[src/rtl/sort_engine_if.sv]
// Memory bus between the sort engine (master) and a word-addressed memory (slave):
// separate read (ar/r) and write (aw/w/b) channels.
interface sort_engine_if #(
  parameter int ADDR_WDTH = 4,
  parameter int DATA_WDTH = 32,
  parameter int RESP_WDTH = 1
);
  logic                 ar_ready;
  logic                 ar_valid;
  logic [ADDR_WDTH-1:0] ar_address;
  logic [DATA_WDTH-1:0] r_data;
  logic                 r_valid;
  logic [RESP_WDTH-1:0] r_resp;
  logic                 r_ready;
  logic                 aw_ready;
  logic                 aw_valid;
  logic [ADDR_WDTH-1:0] aw_address;
  logic                 w_ready;
  logic                 w_valid;
  logic [DATA_WDTH-1:0] w_data;
  logic                 b_valid;
  logic [RESP_WDTH-1:0] b_resp;
  logic                 b_ready;

  modport master (
    input  ar_ready, r_data, r_valid, r_resp, aw_ready, w_ready, b_valid, b_resp,
    output ar_valid, ar_address, r_ready, aw_valid, aw_address, w_valid, w_data, b_ready
  );

  modport slave (
    output ar_ready, r_data, r_valid, r_resp, aw_ready, w_ready, b_valid, b_resp,
    input  ar_valid, ar_address, r_ready, aw_valid, aw_address, w_valid, w_data, b_ready
  );
endinterface

[src/rtl/sort_engine.sv]
// In-place insertion sort over a wrap-around window of word-addressed memory,
// with runtime ordering mode and size/response error reporting.
//
// state    | meaning
// IDLE     | waiting for start
// RD_KEY_A | read address for element i
// RD_KEY_R | waiting for key data
// RD_CMP_A | read address for element j
// RD_CMP_R | waiting for compare data, decide shift / place / skip
// WR_SHIFT | write cmp to element j+1
// WR_KEY   | write key to element j+1
// NEXT     | advance i
// DONE     | one-cycle completion pulse
module sort_engine #(
  parameter int ADDR_WDTH = 4,
  parameter int DATA_WDTH = 32,
  parameter int RESP_WDTH = 1
) (
  input  logic                 clk,
  input  logic                 rst_n,
  input  logic                 start,
  input  logic [ADDR_WDTH:0]   arr_size,
  input  logic [ADDR_WDTH-1:0] base_addr,
  input  logic                 descending,
  input  logic                 is_signed,
  output logic                 busy,
  output logic                 done,
  output logic                 err,
  sort_engine_if.master        bus
);
  typedef enum logic [3:0] {
    IDLE, RD_KEY_A, RD_KEY_R, RD_CMP_A, RD_CMP_R, WR_SHIFT, WR_KEY, NEXT, DONE
  } state_t;

  typedef logic [ADDR_WDTH:0]   idx_t;
  typedef logic [ADDR_WDTH-1:0] addr_t;
  typedef logic [DATA_WDTH-1:0] data_t;

  localparam idx_t IDX_ONE  = {{ADDR_WDTH{1'b0}}, 1'b1};
  localparam idx_t MAX_SIZE = {1'b1, {ADDR_WDTH{1'b0}}};

  state_t state_q, state_d;
  idx_t   i_q, i_d, j_q, j_d, size_q, size_d;
  data_t  key_q, key_d, cmp_q, cmp_d, w_data_q, w_data_d;
  addr_t  base_q, base_d, ar_addr_q, ar_addr_d, aw_addr_q, aw_addr_d;
  logic   desc_q, desc_d, sgn_q, sgn_d;
  logic   ar_valid_q, ar_valid_d, r_ready_q, r_ready_d;
  logic   aw_valid_q, aw_valid_d, w_valid_q, w_valid_d, b_ready_q, b_ready_d;
  logic   busy_q, busy_d, done_q, done_d, err_q, err_d;

  function automatic addr_t elem_addr(input addr_t b, input idx_t k);
    return b + k[ADDR_WDTH-1:0];
  endfunction

  // Signed order is unsigned order with the sign bits inverted.
  function automatic logic out_of_order(input data_t c, input data_t k,
                                        input logic dsc, input logic sgn);
    data_t cx, kx;
    cx = c;
    kx = k;
    cx[DATA_WDTH-1] = c[DATA_WDTH-1] ^ sgn;
    kx[DATA_WDTH-1] = k[DATA_WDTH-1] ^ sgn;
    return dsc ? (cx < kx) : (cx > kx);
  endfunction

  always_comb begin
    state_d    = state_q;
    i_d        = i_q;
    j_d        = j_q;
    size_d     = size_q;
    key_d      = key_q;
    cmp_d      = cmp_q;
    base_d     = base_q;
    desc_d     = desc_q;
    sgn_d      = sgn_q;
    ar_valid_d = ar_valid_q;
    ar_addr_d  = ar_addr_q;
    r_ready_d  = r_ready_q;
    aw_valid_d = aw_valid_q;
    aw_addr_d  = aw_addr_q;
    w_valid_d  = w_valid_q;
    w_data_d   = w_data_q;
    b_ready_d  = b_ready_q;
    err_d      = 1'b0;

    case (state_q)
      IDLE: begin
        if (start) begin
          size_d = arr_size;
          base_d = base_addr;
          desc_d = descending;
          sgn_d  = is_signed;
          if (arr_size > MAX_SIZE) begin
            state_d = DONE;
            err_d   = 1'b1;
          end else if (arr_size < 2) begin
            state_d = DONE;
          end else begin
            i_d        = IDX_ONE;
            ar_valid_d = 1'b1;
            ar_addr_d  = elem_addr(base_addr, IDX_ONE);
            state_d    = RD_KEY_A;
          end
        end
      end
      RD_KEY_A, RD_CMP_A: begin
        if (bus.ar_ready) begin
          ar_valid_d = 1'b0;
          r_ready_d  = 1'b1;
          state_d    = (state_q == RD_KEY_A) ? RD_KEY_R : RD_CMP_R;
        end
      end
      RD_KEY_R: begin
        if (bus.r_valid) begin
          r_ready_d = 1'b0;
          if (|bus.r_resp) begin
            state_d = DONE;
            err_d   = 1'b1;
          end else begin
            key_d      = bus.r_data;
            j_d        = i_q - IDX_ONE;
            ar_valid_d = 1'b1;
            ar_addr_d  = elem_addr(base_q, i_q - IDX_ONE);
            state_d    = RD_CMP_A;
          end
        end
      end
      RD_CMP_R: begin
        if (bus.r_valid) begin
          r_ready_d = 1'b0;
          cmp_d     = bus.r_data;
          if (|bus.r_resp) begin
            state_d = DONE;
            err_d   = 1'b1;
          end else if (out_of_order(bus.r_data, key_q, desc_q, sgn_q)) begin
            aw_valid_d = 1'b1;
            w_valid_d  = 1'b1;
            aw_addr_d  = elem_addr(base_q, j_q + IDX_ONE);
            w_data_d   = bus.r_data;
            state_d    = WR_SHIFT;
          end else if ((j_q + IDX_ONE) == i_q) begin
            state_d = NEXT;
          end else begin
            aw_valid_d = 1'b1;
            w_valid_d  = 1'b1;
            aw_addr_d  = elem_addr(base_q, j_q + IDX_ONE);
            w_data_d   = key_q;
            state_d    = WR_KEY;
          end
        end
      end
      WR_SHIFT, WR_KEY: begin
        if (aw_valid_q && bus.aw_ready) aw_valid_d = 1'b0;
        if (w_valid_q && bus.w_ready) w_valid_d = 1'b0;
        b_ready_d = b_ready_q || (!aw_valid_d && !w_valid_d);
        if (b_ready_q && bus.b_valid) begin
          b_ready_d = 1'b0;
          if (|bus.b_resp) begin
            state_d = DONE;
            err_d   = 1'b1;
          end else if (state_q == WR_KEY) begin
            state_d = NEXT;
          end else if (j_q == '0) begin
            // j wraps to all ones so that j+1 addresses element 0 for the key write.
            j_d        = '1;
            aw_valid_d = 1'b1;
            w_valid_d  = 1'b1;
            aw_addr_d  = base_q;
            w_data_d   = key_q;
            state_d    = WR_KEY;
          end else begin
            j_d        = j_q - IDX_ONE;
            ar_valid_d = 1'b1;
            ar_addr_d  = elem_addr(base_q, j_q - IDX_ONE);
            state_d    = RD_CMP_A;
          end
        end
      end
      NEXT: begin
        i_d = i_q + IDX_ONE;
        if ((i_q + IDX_ONE) == size_q) begin
          state_d = DONE;
        end else begin
          ar_valid_d = 1'b1;
          ar_addr_d  = elem_addr(base_q, i_q + IDX_ONE);
          state_d    = RD_KEY_A;
        end
      end
      DONE:    state_d = IDLE;
      default: state_d = IDLE;
    endcase

    done_d = (state_d == DONE);
    busy_d = (state_d != IDLE);
  end

  always_ff @(posedge clk or negedge rst_n) begin
    if (!rst_n) begin
      state_q    <= IDLE;
      i_q        <= '0;
      j_q        <= '0;
      size_q     <= '0;
      key_q      <= '0;
      cmp_q      <= '0;
      base_q     <= '0;
      desc_q     <= 1'b0;
      sgn_q      <= 1'b0;
      ar_valid_q <= 1'b0;
      ar_addr_q  <= '0;
      r_ready_q  <= 1'b0;
      aw_valid_q <= 1'b0;
      aw_addr_q  <= '0;
      w_valid_q  <= 1'b0;
      w_data_q   <= '0;
      b_ready_q  <= 1'b0;
      busy_q     <= 1'b0;
      done_q     <= 1'b0;
      err_q      <= 1'b0;
    end else begin
      state_q    <= state_d;
      i_q        <= i_d;
      j_q        <= j_d;
      size_q     <= size_d;
      key_q      <= key_d;
      cmp_q      <= cmp_d;
      base_q     <= base_d;
      desc_q     <= desc_d;
      sgn_q      <= sgn_d;
      ar_valid_q <= ar_valid_d;
      ar_addr_q  <= ar_addr_d;
      r_ready_q  <= r_ready_d;
      aw_valid_q <= aw_valid_d;
      aw_addr_q  <= aw_addr_d;
      w_valid_q  <= w_valid_d;
      w_data_q   <= w_data_d;
      b_ready_q  <= b_ready_d;
      busy_q     <= busy_d;
      done_q     <= done_d;
      err_q      <= err_d;
    end
  end

  assign busy           = busy_q;
  assign done           = done_q;
  assign err            = err_q;
  assign bus.ar_valid   = ar_valid_q;
  assign bus.ar_address = ar_addr_q;
  assign bus.r_ready    = r_ready_q;
  assign bus.aw_valid   = aw_valid_q;
  assign bus.aw_address = aw_addr_q;
  assign bus.w_valid    = w_valid_q;
  assign bus.w_data     = w_data_q;
  assign bus.b_ready    = b_ready_q;
endmodule

[src/flat_wrapper.sv]
// flat-port wrapper written by rule: the top's interface ports become plain ports
module sort_engine_flat 
#(
  parameter int ADDR_WDTH = 4,
  parameter int DATA_WDTH = 32,
  parameter int RESP_WDTH = 1
)
  (clk, rst_n, start, arr_size, base_addr, descending, is_signed, busy, done, err, bus_ar_ready, bus_r_data, bus_r_valid, bus_r_resp, bus_aw_ready, bus_w_ready, bus_b_valid, bus_b_resp, bus_ar_valid, bus_ar_address, bus_r_ready, bus_aw_valid, bus_aw_address, bus_w_valid, bus_w_data, bus_b_ready);
  sort_engine_if #(.ADDR_WDTH(ADDR_WDTH), .DATA_WDTH(DATA_WDTH), .RESP_WDTH(RESP_WDTH)) bus_i ();
  input  logic clk;
  input  logic rst_n;
  input  logic start;
  input  logic [ADDR_WDTH:0] arr_size;
  input  logic [ADDR_WDTH-1:0] base_addr;
  input  logic descending;
  input  logic is_signed;
  output logic busy;
  output logic done;
  output logic err;
  input wire logic [$bits(bus_i.ar_ready)-1:0] bus_ar_ready;
  input wire logic [$bits(bus_i.r_data)-1:0] bus_r_data;
  input wire logic [$bits(bus_i.r_valid)-1:0] bus_r_valid;
  input wire logic [$bits(bus_i.r_resp)-1:0] bus_r_resp;
  input wire logic [$bits(bus_i.aw_ready)-1:0] bus_aw_ready;
  input wire logic [$bits(bus_i.w_ready)-1:0] bus_w_ready;
  input wire logic [$bits(bus_i.b_valid)-1:0] bus_b_valid;
  input wire logic [$bits(bus_i.b_resp)-1:0] bus_b_resp;
  output wire logic [$bits(bus_i.ar_valid)-1:0] bus_ar_valid;
  output wire logic [$bits(bus_i.ar_address)-1:0] bus_ar_address;
  output wire logic [$bits(bus_i.r_ready)-1:0] bus_r_ready;
  output wire logic [$bits(bus_i.aw_valid)-1:0] bus_aw_valid;
  output wire logic [$bits(bus_i.aw_address)-1:0] bus_aw_address;
  output wire logic [$bits(bus_i.w_valid)-1:0] bus_w_valid;
  output wire logic [$bits(bus_i.w_data)-1:0] bus_w_data;
  output wire logic [$bits(bus_i.b_ready)-1:0] bus_b_ready;
  assign bus_i.ar_ready = bus_ar_ready;
  assign bus_i.r_data = bus_r_data;
  assign bus_i.r_valid = bus_r_valid;
  assign bus_i.r_resp = bus_r_resp;
  assign bus_i.aw_ready = bus_aw_ready;
  assign bus_i.w_ready = bus_w_ready;
  assign bus_i.b_valid = bus_b_valid;
  assign bus_i.b_resp = bus_b_resp;
  assign bus_ar_valid = bus_i.ar_valid;
  assign bus_ar_address = bus_i.ar_address;
  assign bus_r_ready = bus_i.r_ready;
  assign bus_aw_valid = bus_i.aw_valid;
  assign bus_aw_address = bus_i.aw_address;
  assign bus_w_valid = bus_i.w_valid;
  assign bus_w_data = bus_i.w_data;
  assign bus_b_ready = bus_i.b_ready;
  sort_engine #(.ADDR_WDTH(ADDR_WDTH), .DATA_WDTH(DATA_WDTH), .RESP_WDTH(RESP_WDTH)) u_core (.clk(clk), .rst_n(rst_n), .start(start), .arr_size(arr_size), .base_addr(base_addr), .descending(descending), .is_signed(is_signed), .busy(busy), .done(done), .err(err), .bus(bus_i));
endmodule
[config.mk]
export PLATFORM = ihp-sg13g2
export DESIGN_NAME = sort_engine_flat
export DESIGN_NICKNAME = d
export VERILOG_FILES = /design/src/rtl/sort_engine_if.sv /design/src/rtl/sort_engine.sv /design/src/flat_wrapper.sv
export SDC_FILE = /design/constraint.sdc
export NUM_CORES = 1
export LEC_CHECK = 0
export ABC_AREA = 1
export ABC_CLOCK_PERIOD_IN_PS = 2600
export BUFFER_PORTS_ARGS = -buffer_cell sg13g2_buf_2
export CAP_MARGIN = 5
export CORE_MARGIN = 20
export CORE_UTILIZATION = 35
export CTS_CLUSTER_SIZE = 6
export DETAILED_ROUTE_END_ITERATION = 12
export SLEW_MARGIN = 20
export SYNTH_ARGS = -nofsm -noshare
export SYNTH_HDL_FRONTEND = slang
export SYNTH_SLANG_ARGS = --single-unit
[constraint.sdc]
create_clock -name clk -period 2.6 [get_ports clk]
set_input_delay 0.26 -clock clk [delete_from_list [all_inputs] [get_ports clk]]
set_output_delay 0.26 -clock clk [all_outputs]
set_load 0.05 [all_outputs]
Word level (Yosys, flattened, before mapping):

Cells that the tools add are included.
Widths: inputs -> output; s select.

* register bits after elaboration: 105
* bits in latches: 0
* bits in writable memories: 0
* bits in read-only memories: 0
* input bits: 53
* output and inout port bits: 48
* word-level logic and storage cells: 188
* memories: 0

* $add $sub $neg: 9
* multiply operators: 0
* divide/modulo/power cells: 0
* order comparisons: 4
* equality and inequality tests: 26
* shift-type cells: 0
* muxes and demuxes: 99
* bitwise gates (word level): 3
* reduce and logical (&&, ||, !) cells: 28

Operator list (count)
* $mux 32: 8
* $mux 4: 31
* $pmux 32 s2: 1
* $mux 5: 9
* $mux 1: 38
* $gt 32x32->1: 1
* $lt 32x32->1: 1
* $ne 2x2->1 const B: 12
* $pmux 4 s6: 1
* $pmux 5 s2: 2
* $add 4x4->4: 4
* $eq 4x3->1 const B: 4
* $pmux 4 s4: 1
* $reduce_and 12->1: 1
* $reduce_and 11->1: 1
* $add 5x1->5 const B: 2
* $eq 5x5->1: 2
* $sub 5x1->5 const B: 2
* $eq 4x2->1 const B: 2
* $pmux 4 s2: 1
* $reduce_and 4->1: 2
* $reduce_and 8->1: 1
* $reduce_bool 2->1: 4
* $reduce_bool 4->1: 2
* 23 further kinds: 36

Logic depth before layout (Yosys ltp):

Gate-level depths: netlist of run 1.

* word-level depth: 8
* gate-level depth with buffers: 21
* depth with buffers taken out: 18

Worst setup path before layout of run 1:

OpenSTA, ideal clock, no wires.

* path type: input to register
* from: in bus_r_data[31]
* to: reg u_core.w_data_q[10], in the netlist u_core.bus.w_data[10]
* setup time: 0.118 ns
* arrival: 1.447 ns
* required time: 2.482 ns
* path slack: 1.035 ns
* stages: 16
* buffers on the path: 3
* path through: xnor2_1 -> o21ai_1 -> nor2_1 -> nand2_2 -> nor3_2 -> nand2_2 -> nand3_1 -> nand2_2 -> nand3_1 -> buf_2 -> nand2_1 -> nor2b_2 -> buf_8 -> buf_8 -> nand2_1 -> nand2_1

* longest elaborated chain between the ends: 7
* elaborated cells between the ends (all ways): 10
* classes of those cells: 2 x order compare; 1 x eq/ne; 5 x mux; 1 x bitwise; 1 x reduce/logical

Ends and longest elaborated chain
* start, declared: RTL line flat_wrapper.sv:21 `input wire logic [$bits(bus_i.r_data)-1:0] bus_r_data;`
* $xor 1x1->1 (*): RTL line sort_engine.sv:61 `cx[DATA_WDTH-1] = c[DATA_WDTH-1] ^ sgn;`
* $gt 32x32->1 / $lt 32x32->1 (equally long branches): RTL line sort_engine.sv:63 `return dsc ? (cx < kx) : (cx > kx);`
* $mux 1 (*): RTL line sort_engine.sv:63
* $mux 32: RTL line sort_engine.sv:135 `end else if (out_of_order(bus.r_data, key_q, desc_q, sgn_q)) begin`
* $mux 32: RTL line sort_engine.sv:132 `if (|bus.r_resp) begin`
* $mux 32: RTL line sort_engine.sv:129 `if (bus.r_valid) begin`
* $pmux 32 s2: RTL line sort_engine.sv:86 `case (state_q)`
* end signal, assigned: RTL line sort_engine.sv:235 `w_data_q <= w_data_d;`
* end, declared: RTL line sort_engine.sv:44 `data_t key_q, key_d, cmp_q, cmp_d, w_data_q, w_data_d;`

Mark *: on every way between the ends. The rest lies on a longest branch, timed or not. The select of a mux whose other input is x is not followed.
A chain may end at the register's enable or synchronous reset.

Worst setup path after layout of run 1:

* from: reg u_core.key_q[26]
* to: reg u_core.w_data_q[3], in the netlist u_core.bus.w_data[3]

* longest elaborated chain between the ends: 6
* elaborated cells between the ends (all ways): 9
* classes of those cells: 2 x order compare; 1 x eq/ne; 5 x mux; 1 x reduce/logical

Ends and longest elaborated chain
* start, declared: RTL line sort_engine.sv:44
* start signal, assigned: RTL line sort_engine.sv:224 `key_q <= key_d;`
* $gt 32x32->1 / $lt 32x32->1 (equally long branches): RTL line sort_engine.sv:63
* $mux 1 (*): RTL line sort_engine.sv:63
* $mux 32: RTL line sort_engine.sv:135
* $mux 32: RTL line sort_engine.sv:132
* $mux 32: RTL line sort_engine.sv:129
* $pmux 32 s2: RTL line sort_engine.sv:86

Marks and branches as above.

==> metrics.md, run 1 <==
| Metric | Value |
|---|---|
| Synth top area share | `43.98%` |
| CTS tree | `done` |
| Area delta synth->final | `15.30%` |
| Req. time, crit path | `between 2000 and 3000 ps` |
| Wire length on Metal2 | `~12000 um` |
| Period Utilization, post-route | `74.95%` |
| Area of the mapped netlist | `0.01158 mm2` |
| Crit Path Max Fanout | `7` |
| Post-DR vias/cell | `about 5.6` |
| Dpl ws | `just over 500 ps` |
| Utilization after layout | `about 41%` |
| Synth area leaders | `dfrbpq_1 44%, nand2_1 18%, o21ai_1 5.4%, nand3_1 5.2%, inv_1 4.5%` |
| Synthesized area per cell | `13.08 um2` |
| Worst VDD drop | `0.01884 V` |
| IO Port Bufs | `100` |
| Combinational family with the most area after synthesis | `simple AND/OR/NAND/NOR gates` |
| Crit path arrival time | `2130 ps` |
| 1st-iter DRT viols | `about 200` |
| Failing checks | `max-fanout violations` |
| Gpl congestion | `about 0.51` |
| Total negative setup slack | `0 ps` |
| Synth warn | `1` |
| Io pins | `101` |
| Synthesized flop and latch total | `104` |
| TritonCTS Buffers | `17` |
| Ant diodes | `0` |
| Complex-gate fraction of the synthesized area | `around a tenth` |
| Commonest non-fill, non-tap cell in the layout | `nand2_1` |
| Metal4 wire length | `206 um` |
| Num rows | `47` |
| WL final | `between 20000 and 25000 um` |
| Post-synthesis mux area share | `less than 1%` |
| Static leakage | `approximately 1.2 uW` |
| Minimum clock period | `between 1500 and 2000 ps` |
| Dpl hpwl | `slightly below 20000 um` |
| CTS Buffer Depth | `2` |
| DR WL Metal3 | `between 10000 and 15000 um` |
| Initial antenna violation count | `0` |
| Fin. max-slew vios | `0` |
| Drt first pass iters | `4` |
| Max Cap Viol | `0` |
| GRT Util Overall | `under 10%` |
| Tap Cells | `0` |
| Vias in the first global route | `between 5000 and 6000` |
| DRC errors left | `0` |
| Final nets | `about 1100` |
| Starting Density | `around 36%` |
| Final setup margin | `between 600 and 700 ps` |
| Post-synth top area cell | `dfrbpq_1` |
| Area after DPL | `~0.013 mm2` |
| WL per Instance | `about 23 um` |
| Slew margin rel. | `about four fifths` |
| Die area | `about 0.05 mm2` |
| Crit start category | `flop` |
| Share of layout cells above drive strength 1 | `around an eighth` |
| Clock insertion delay at the later pin of the skew report | `around 310 ps` |
| Critical path type | `flop to flop` |
| Hold slack | `147.4 ps` |
| Die X | `around 220 um` |
| Post-synthesis xor/xnor area fraction | `under 10%` |
| Post-route ant nets | `0` |
| Worst Hold Class | `input pin to flop` |
| Post-CTS setup buffers | `0` |
| Unrepaired setup endpoints after global routing | `no` |
| Post_cts resized | `0` |
| Vias | `slightly below 6000` |
| Total grt overflow | `0` |
| Netlist cell types | `30` |
| Core footprint | `between 0.03 and 0.04 mm2` |
| Final setup violation count | `0` |
| Clk pin slew, worst setup/hold paths | `about 30 ps` |
| Crit path capture type | `flop` |
| P per Cell Area | `~570 mW/mm2` |
| Root buffer cell | `buf_8` |
| H-Tree Depth | `4` |
| Simple-gate share of the synthesized area | `about a third` |
| Die Height | `221.9 um` |
| Seq/Total Area, Yosys | `43.98%` |
| Post-synthesis cell count | `approximately 890` |
| Fin area | `0.01336 mm2` |
| Largest net degree at the start of global routing | `17` |
| Clk_skew | `13.11 ps` |
| Final hold vios | `0` |
| Max-fanout violation count | `1` |
| First-pass GRT wire length | `around 37000 um` |
| Status | `complete, but fails checks` |
| CTS sink count | `104` |
| Synth Net Count | `939` |
| # hold bufs at CTS | `0` |
| Fmax | `between 500 and 600 MHz` |
| Tightest Pin Transition | `about 480 ps` |
| Commonest non-fill, non-tap cells in the layout | `288 x nand2_1, 104 x dfrbpq_1, 103 x inv_1` |
## metal layers
metal,global-route usage [%],share of wire [%],up-vias
Metal3,11.36,47,58
Metal5,0,0,-
Metal1,-,-,3187
Metal4,0,0.86,0
Metal2,15.59,52,2547
## final timing paths
check / slack [ps] / endpoint / cells past startpoint / start
setup / recovery: 650 / u_core.bus.w_data[3] / 13 / u_core.key_q[26]
hold / removal: 150 / u_core.bus.ar_valid / 2 / bus_ar_ready
setup reg to reg: 650 / u_core.bus.w_data[3] / 13 / u_core.key_q[26]
hold reg to reg: 290 / u_core.bus.r_ready / 2 / u_core.bus.r_ready
max in group asynchronous: 1640 / u_core.bus.ar_valid / 4 / rst_n
min in group asynchronous: 220 / u_core.bus.ar_address[0] / 1 / rst_n
## state kept, by name (all words and copies together) (netlist names)
name and count:
u_core.j_q 5, u_core.bus.aw_valid 1, u_core.bus.aw_address 4, u_core.bus.w_data 32, u_core.err 1, u_core.bus.r_ready 1, u_core.size_q 5, u_core.desc_q 1
u_core.base_q 4, u_core.key_q 32, u_core.bus.b_ready 1, u_core.bus.ar_valid 1, u_core.bus.ar_address 4, u_core.done 1, u_core.bus.w_valid 1, u_core.sgn_q 1
u_core.state_q 3, u_core.i_q 5, u_core.busy 1
## worst max-delay path, cell delays in order (launching register included)
cell and delay [ps]:
dfrbpq_1 220, inv_1 50, a22oi_1 120, nor2b_1 140, nand3_1 160, nor3_2 150
nand2_2 90, nand3_1 70, nand2_2 70, nand3_1 110, nand3_1 320, buf_1 220
nand2_1 60, nand2_1 50
## report_power, final
part	switching [uW]	total [uW]	internal, uW
logic	1890	2910	1020
registers	290	3330	3040
clock network	482	1410	931
total	2670	7650	4990
## synth_stat cells (all sizes together)
cell    instances
nor2b          16
nand4           5
a22oi           8
nand3b          4
buf            33
nor3            9
nor2           68
o21ai          69
nand2b         22
xor2           10
inv            97
a21oi          53
dfrbpq        104
nor4            3
mux2            4
xnor2          20
and2            1
nand2         291
a21o            3
nand3          66
## cell type report
| cell class | count | area, um2 |
|---|---|---|
| timing repair buffer | 162 | 1359 |
| multi-input combinational | 652 | 5579 |
| sequential | 104 | 5095 |
| clock buffer | 17 | 749.3 |
| clock inverter | 8 | 43.55 |
| fill | 2070 | 18880 |
| inverter | 97 | 531.6 |
## through the flow
| step | power, uW | std cells |
|---|---|---|
| final | 7655 | 1040 |
| after global routing | 8166 | 1040 |
| after CTS | 7715 | 1040 |
| after detailed placement | 6275 | 1015 |
| after global placement | 6252 | 1015 |
| after floorplan | 5499 | 886 |
## kinds of logic after synthesis
| group | count (synthesis) |
|---|---|
| flip-flops | 104 |
| XOR/XNOR | 30 |
| multiplexers | 4 |
| AO/OA/AOI/OAI | 133 |
| AND/OR/NAND/NOR | 485 |
| buffers and inverters | 130 |
Note: power is estimated with default switching activity, not from simulation.
==> run 2, diff against run 1 <==
--- a/config.mk
+++ b/config.mk
@@ -6,7 +6,7 @@
 export NUM_CORES = 1
 export LEC_CHECK = 0
 export ABC_AREA = 1
-export ABC_CLOCK_PERIOD_IN_PS = 2600
+export ABC_CLOCK_PERIOD_IN_PS = 1600
 export BUFFER_PORTS_ARGS = -buffer_cell sg13g2_buf_2
 export CAP_MARGIN = 5
 export CORE_MARGIN = 20
==> constraint.sdc (replaced) <==
create_clock -name clk -period 1.6 [get_ports clk]
set_input_delay 0.16 -clock clk [delete_from_list [all_inputs] [get_ports clk]]
set_output_delay 0.16 -clock clk [all_outputs]
set_load 0.05 [all_outputs]
==> metrics.md, run 2 (synthesis results as in run 1) <==
| Metric | Value |
|---|---|
| Crit Path Max Fanout | `7` |
| Core footprint | `around 0.032 mm2` |
| Vias | `6242` |
| Vias in the first global route | `6344` |
| Final nets | `1218` |
| P per Cell Area | `931.5 mW/mm2` |
| DRC errors left | `0` |
| Dpl hpwl | `between 20000 and 25000 um` |
| RR Startpoint | `u_core.key_q[27]` |
| Share of layout cells above drive strength 1 | `between 20% and 30%` |
| Final setup margin | `-71.58 ps` |
| Final setup violation count | `34` |
| Wire length on Metal2 | `around 13000 um` |
| CTS Buffer Depth | `2` |
| Crit path arrival time | `around 1900 ps` |
| Fmax | `598.2 MHz` |
| Total grt overflow | `0` |
| Clock insertion delay at the later pin of the skew report | `~310 ps` |
| Metal4 wire length | `between 500 and 600 um` |
| Slew margin rel. | `between 80% and 90%` |
| Starting Density | `35.94%` |
| Max Cap Viol | `0` |
| Hold_sp | `bus_ar_ready` |
| Max-fanout violation count | `1` |
| Switch Pwr | `4703 uW` |
| Area after DPL | `between 0.01 and 0.015 mm2` |
| Post-DR vias/cell | `5.330` |
| Crit path capture type | `flop` |
| # hold bufs at CTS | `0` |
| CP cell instances | `inv_2, a22oi_1, nor2b_1, nand3_1, buf_4, nor3_2, nand2_2, nand3_1, nand2_2, nand3_1, nand3_1, buf_4, buf_16, buf_16, nand2_2, nand2_2` |
| Fin area | `roughly 0.015 mm2` |
| WL final | `24810 um` |
| Sequential power share | `about 39%` |
| Num rows | `47` |
| Commonest non-fill, non-tap cells in the layout | `235 x nand2_1, 158 x buf_1, 110 x buf_2` |
| Ant diodes | `0` |
| First-pass GRT wire length | `a little under 40000 um` |
| DR WL Metal3 | `between 10000 and 15000 um` |
| Die X | `around 220 um` |
| CTS sink count | `~100` |
| Tightest Pin Transition | `around 260 ps` |
| Worst Hold Class | `input pin to flop` |
| 1st-iter DRT viols | `220` |
| Clk pin slew, worst setup/hold paths | `30 ps` |
| Fin. max-slew vios | `0` |
| Minimum clock period | `1672 ps` |
| Crit-path leading delay family | `simple AND/OR/NAND/NOR gates` |
| Clk_skew | `between 10 and 15 ps` |
| Static leakage | `around 1.2 uW` |
| TritonCTS Buffers | `17` |
| WL per Instance | `21.18 um` |
| Root buffer cell | `buf_8` |
| Status | `complete, but fails checks` |
| Tot Pwr | `about 14000 uW` |
| Switching share of power | `roughly 33%` |
| Die area | `roughly 0.049 mm2` |
| Req. time, crit path | `between 1500 and 2000 ps` |
| Post-route ant nets | `0` |
| Commonest non-fill, non-tap cell in the layout | `nand2_1` |
| Tap Cells | `0` |
| Gpl congestion | `between 0.5 and 0.6` |
| Failing checks | `max-fanout violations, negative setup slack` |
| Initial antenna violation count | `0` |
| Worst VDD drop | `roughly 0.030 V` |
| Combinational fraction of design power | `between 40 and 50%` |
| Critical Path Max Stage Delay | `around 200 ps` |
| Largest net degree at the start of global routing | `17` |
| Period Utilization, post-route | `104.5%` |
| Slowest CP cell | `dfrbpq_2` |
| Final hold vios | `0` |
| CP startpoint | `u_core.key_q[27]` |
| Die Height | `~220 um` |
| Area delta synth->final | `30.79%` |
| IO Port Bufs | `100` |
| Power Internal | `9409 uW` |
| Clock power frac | `16.2%` |
| Drt first pass iters | `4` |
| Crit start category | `flop` |
| H-Tree Depth | `4` |
| Unrepaired setup endpoints after global routing | `yes` |
| WP buf/inv | `5` |
| GRT Util Overall | `roughly 7%` |
| CTS tree | `done` |
| Critical path type | `flop to flop` |
| Io pins | `101` |
-- run 2: cell count changes in the layout (fill, tap and decap cells not counted), moves of 11 or more --
cell      delta
dfrbpq_1    -11
dfrbpq_2    +11
nand2_1     -53
nand2_2     +53
buf_1       +97
buf_8       +15
-- run 2: cell type report --
type | instances | area [um2]
Sequential cell | 104 | 5115
Clock inverter | 8 | 43.55
Fill cell | 2014 | 17080
Clock buffer | 17 | 749.3
Inverter | 97 | 538.9
Multi-Input combinational cell | 652 | 5846
Timing Repair Buffer | 293 | 2859
-- run 2: metal layers --
metal / share of wire, % / vias up / track usage, %
Metal1: - / 3474 / -
Metal2: 54 / 2681 / 16.84
Metal3: 44 / 87 / 11.01
Metal4: 2.0 / 0 / 0.05402
Metal5: 0 / - / 0
-- run 2: final timing paths --
kind,slack (ps),end,depth (start not counted)
worst max-delay path,-70,u_core.bus.w_data[4],16
worst min-delay path,50,u_core.bus.ar_valid,2
worst max register to register,-70,u_core.bus.w_data[4],16
worst min register to register,280,u_core.bus.ar_valid,2
max in group asynchronous,980,u_core.bus.r_ready,3
min in group asynchronous,110,u_core.base_q[0],1
-- run 2: power groups by stage --
| stage | sequential [uW] | clock [uW] | combinational (uW) |
|---|---|---|---|
| 3_5_place_dp | 5410 | 0 | 5720 |
| 5_1_grt | 5510 | 2430 | 7090 |
| 6_report | 5430 | 2290 | 6400 |
| 2_1_floorplan | 5980 | 0 | 2950 |
| 3_3_place_gp | 5390 | 0 | 5670 |
| 4_1_cts | 5400 | 2340 | 5990 |
-- run 2: per-stage QoR --
stage | worst slack [ps] | cells | hold slack, ps | utilization, % | TNS (ps)
floorplan | 70.35 | 886 | 232.2 | - | 0
global placement | -57.74 | 1121 | 274.8 | 42.17 | -1563
detailed placement | -134.8 | 1121 | 278.7 | 42.17 | -3858
CTS | -57.39 | 1159 | 32.38 | 45.76 | -1441
global route | -234.0 | 1171 | 23.02 | 47.01 | -8217
finish | -71.58 | 1171 | 49.61 | 47.01 | -1963
-- run 2: what timing repair did --
action | in CTS | in global routing
gates resized for setup | 42 | 65
endpoints found under the setup margin | 36 | 51
setup buffers | 15 | 17
endpoints found under the hold margin | 0 | 0
pin swaps | 22 | 29
==> run 3, diff against run 2 <==
--- a/config.mk
+++ b/config.mk
@@ -9,7 +9,6 @@
 export ABC_CLOCK_PERIOD_IN_PS = 1600
 export BUFFER_PORTS_ARGS = -buffer_cell sg13g2_buf_2
 export CAP_MARGIN = 5
-export CORE_MARGIN = 20
 export CORE_UTILIZATION = 35
 export CTS_CLUSTER_SIZE = 6
 export DETAILED_ROUTE_END_ITERATION = 12
==> metrics.md, run 3 (synthesis results as in run 1) <==
| Metric | Value |
|---|---|
| Status | `complete, but fails checks` |
| Failing checks | `max-fanout violations, negative setup slack` |
| Dpl hpwl | `approximately 20000 um` |
| Period Utilization, post-route | `107.6%` |
| Num rows | `47` |
| Clk_skew | `6.278 ps` |
| CP cell instances | `inv_2, a22oi_1, nor2b_2, nand3_1, buf_4, nor3_2, nand2_2, buf_2, nand3_1, nand3_1, nand3_1, buf_4, buf_16, buf_16, nand2_2, nand2_2` |
| Post-DR vias/cell | `between 5 and 6` |
| Static leakage | `roughly 1.2 uW` |
| Max-fanout violation count | `1` |
| Final nets | `1231` |
| Worst VDD drop | `~0.011 V` |
| Final setup margin | `-121.9 ps` |
| Worst Hold Class | `input pin to flop` |
| Largest net degree at the start of global routing | `17` |
| Initial antenna violation count | `0` |
| # hold bufs at CTS | `0` |
| Drt first pass iters | `4` |
| Unrepaired setup endpoints after global routing | `yes` |
| Io pins | `101` |
| Total grt overflow | `0` |
| Max Cap Viol | `0` |
| Top routing layer used | `Metal4` |
| Metal4 wire length | `roughly 360 um` |
| Crit Path Max Fanout | `6` |
| Final setup violation count | `38` |
| Commonest non-fill, non-tap cell in the layout | `nand2_1` |
| Slowest CP cell | `dfrbpq_2` |
| Slew margin rel. | `about nine tenths` |
| Vias | `about 6300` |
| Fill cells | `about 2000` |
| 1st-iter DRT viols | `192` |
| Fmax | `slightly below 600 MHz` |
| Starting Density | `35.94%` |
| WL per Instance | `approximately 21 um` |
| H-Tree Depth | `4` |
| Tap Cells | `0` |
| CTS tree | `done` |
| Die area | `0.04706 mm2` |
| Crit start category | `flop` |
| WP buf/inv | `6` |
| Gpl congestion | `between 0.5 and 0.6` |
| P per Cell Area | `approximately 900 mW/mm2` |
| Clk pin slew, worst setup/hold paths | `roughly 30 ps` |
| IO Port Bufs | `100` |
| CP most frequent cell | `nand3_1` |
| CTS Buffer Depth | `2` |
| GRT Util Overall | `7.057%` |
| Clock insertion delay at the later pin of the skew report | `around 300 ps` |
| Share of layout cells above drive strength 1 | `19.51%` |
| Crit path capture type | `flop` |
| DR WL Metal3 | `11070 um` |
| Area delta synth->final | `30.48%` |
| Fin. max-slew vios | `0` |
| Tightest Pin Transition | `248.5 ps` |
| Die X | `216.9 um` |
| Total negative setup slack | `-3723 ps` |
| Minimum clock period | `1722 ps` |
| CTS sink count | `between 100 and 150` |
| Commonest non-fill, non-tap cells in the layout | `245 x nand2_1, 170 x buf_1, 115 x buf_2` |
| Post-route ant nets | `0` |
| Utilization after layout | `between 40% and 50%` |
| WL final | `~25000 um` |
| Wire length on Metal2 | `between 10000 and 15000 um` |
| Critical path type | `flop to flop` |
| Core footprint | `between 0.03 and 0.04 mm2` |
| Req. time, crit path | `~1800 ps` |
| Crit path arrival time | `~1900 ps` |
| Vias in the first global route | `roughly 6500` |
| First-pass GRT wire length | `between 30000 and 40000 um` |
| Dpl ws | `-153.0 ps` |
| DRC errors left | `0` |
| Crit-path leading delay family | `simple AND/OR/NAND/NOR gates` |
| Ant diodes | `0` |
| TritonCTS Buffers | `17` |
| Root buffer cell | `buf_8` |
| Die Height | `about 220 um` |
| Final hold vios | `0` |
| Critical Path Max Stage Delay | `about 200 ps` |
## run 3: layout make-up
type	count	area [um2]	area share (%)
inverter	97	533.4	3.529
clock buffer	17	749.3	4.957
multi-input combinational	652	5802	38.39
clock inverter	8	43.55	0.2881
sequential	104	5108	33.79
timing repair buffer	306	2879	19.05
## run 3: layer usage
layer | GRT usage, % | up-vias
Metal5 | 0 | -
Metal2 | 17.47 | 2739
Metal3 | 11.40 | 62
Metal1 | - | 3494
Metal4 | 0 | 0
## run 3: worst paths after layout
| check | from | end | depth (start not counted) | slack (ps) |
|---|---|---|---|---|
| max | u_core.key_q[27] | u_core.bus.aw_address[1] | 16 | -120 |
| min | bus_ar_ready | u_core.bus.ar_valid | 2 | 40 |
| max reg2reg | u_core.key_q[27] | u_core.bus.aw_address[1] | 16 | -120 |
| min reg2reg | u_core.bus.w_data[11] | u_core.bus.w_data[11] | 2 | 280 |
| max in group asynchronous | rst_n | u_core.key_q[2] | 3 | 940 |
| min in group asynchronous | rst_n | u_core.j_q[0] | 1 | 90 |
## run 3: worst reg2reg max path: cells and delay by family (launching register included)
| family | cells | stage delay [ps] |
|---|---|---|
| AND/OR/NAND/NOR | 9 | 810 |
| flip-flops | 1 | 200 |
| buffers and inverters | 6 | 500 |
| AO/OA/AOI/OAI | 1 | 100 |
## run 3: per-stage QoR
step | hold slack, ps | instance area, um2 | power, uW | cells
final | 35.34 | 15120 | 13600 | 1184
after global routing | 26.14 | 15120 | 14470 | 1184
after CTS | 27.61 | 14730 | 13490 | 1182
after detailed placement | 277.7 | 13850 | 11060 | 1150
after global placement | 274.8 | 13850 | 10970 | 1150
after floorplan | 232.2 | 11580 | 8935 | 886
## run 3: timing repair
action / 4_1_cts / 5_1_grt
setup buffers: 8 / 9
resized for setup: 9 / 69
pin swaps: 9 / 33
endpoints found under the setup margin: 40 / 47
gates cloned: 0 / 0
## run 3: where the power goes
part           internal (uW)  switching (uW)
registers               4950             458
logic                   2500            3390
clock network           1510             787
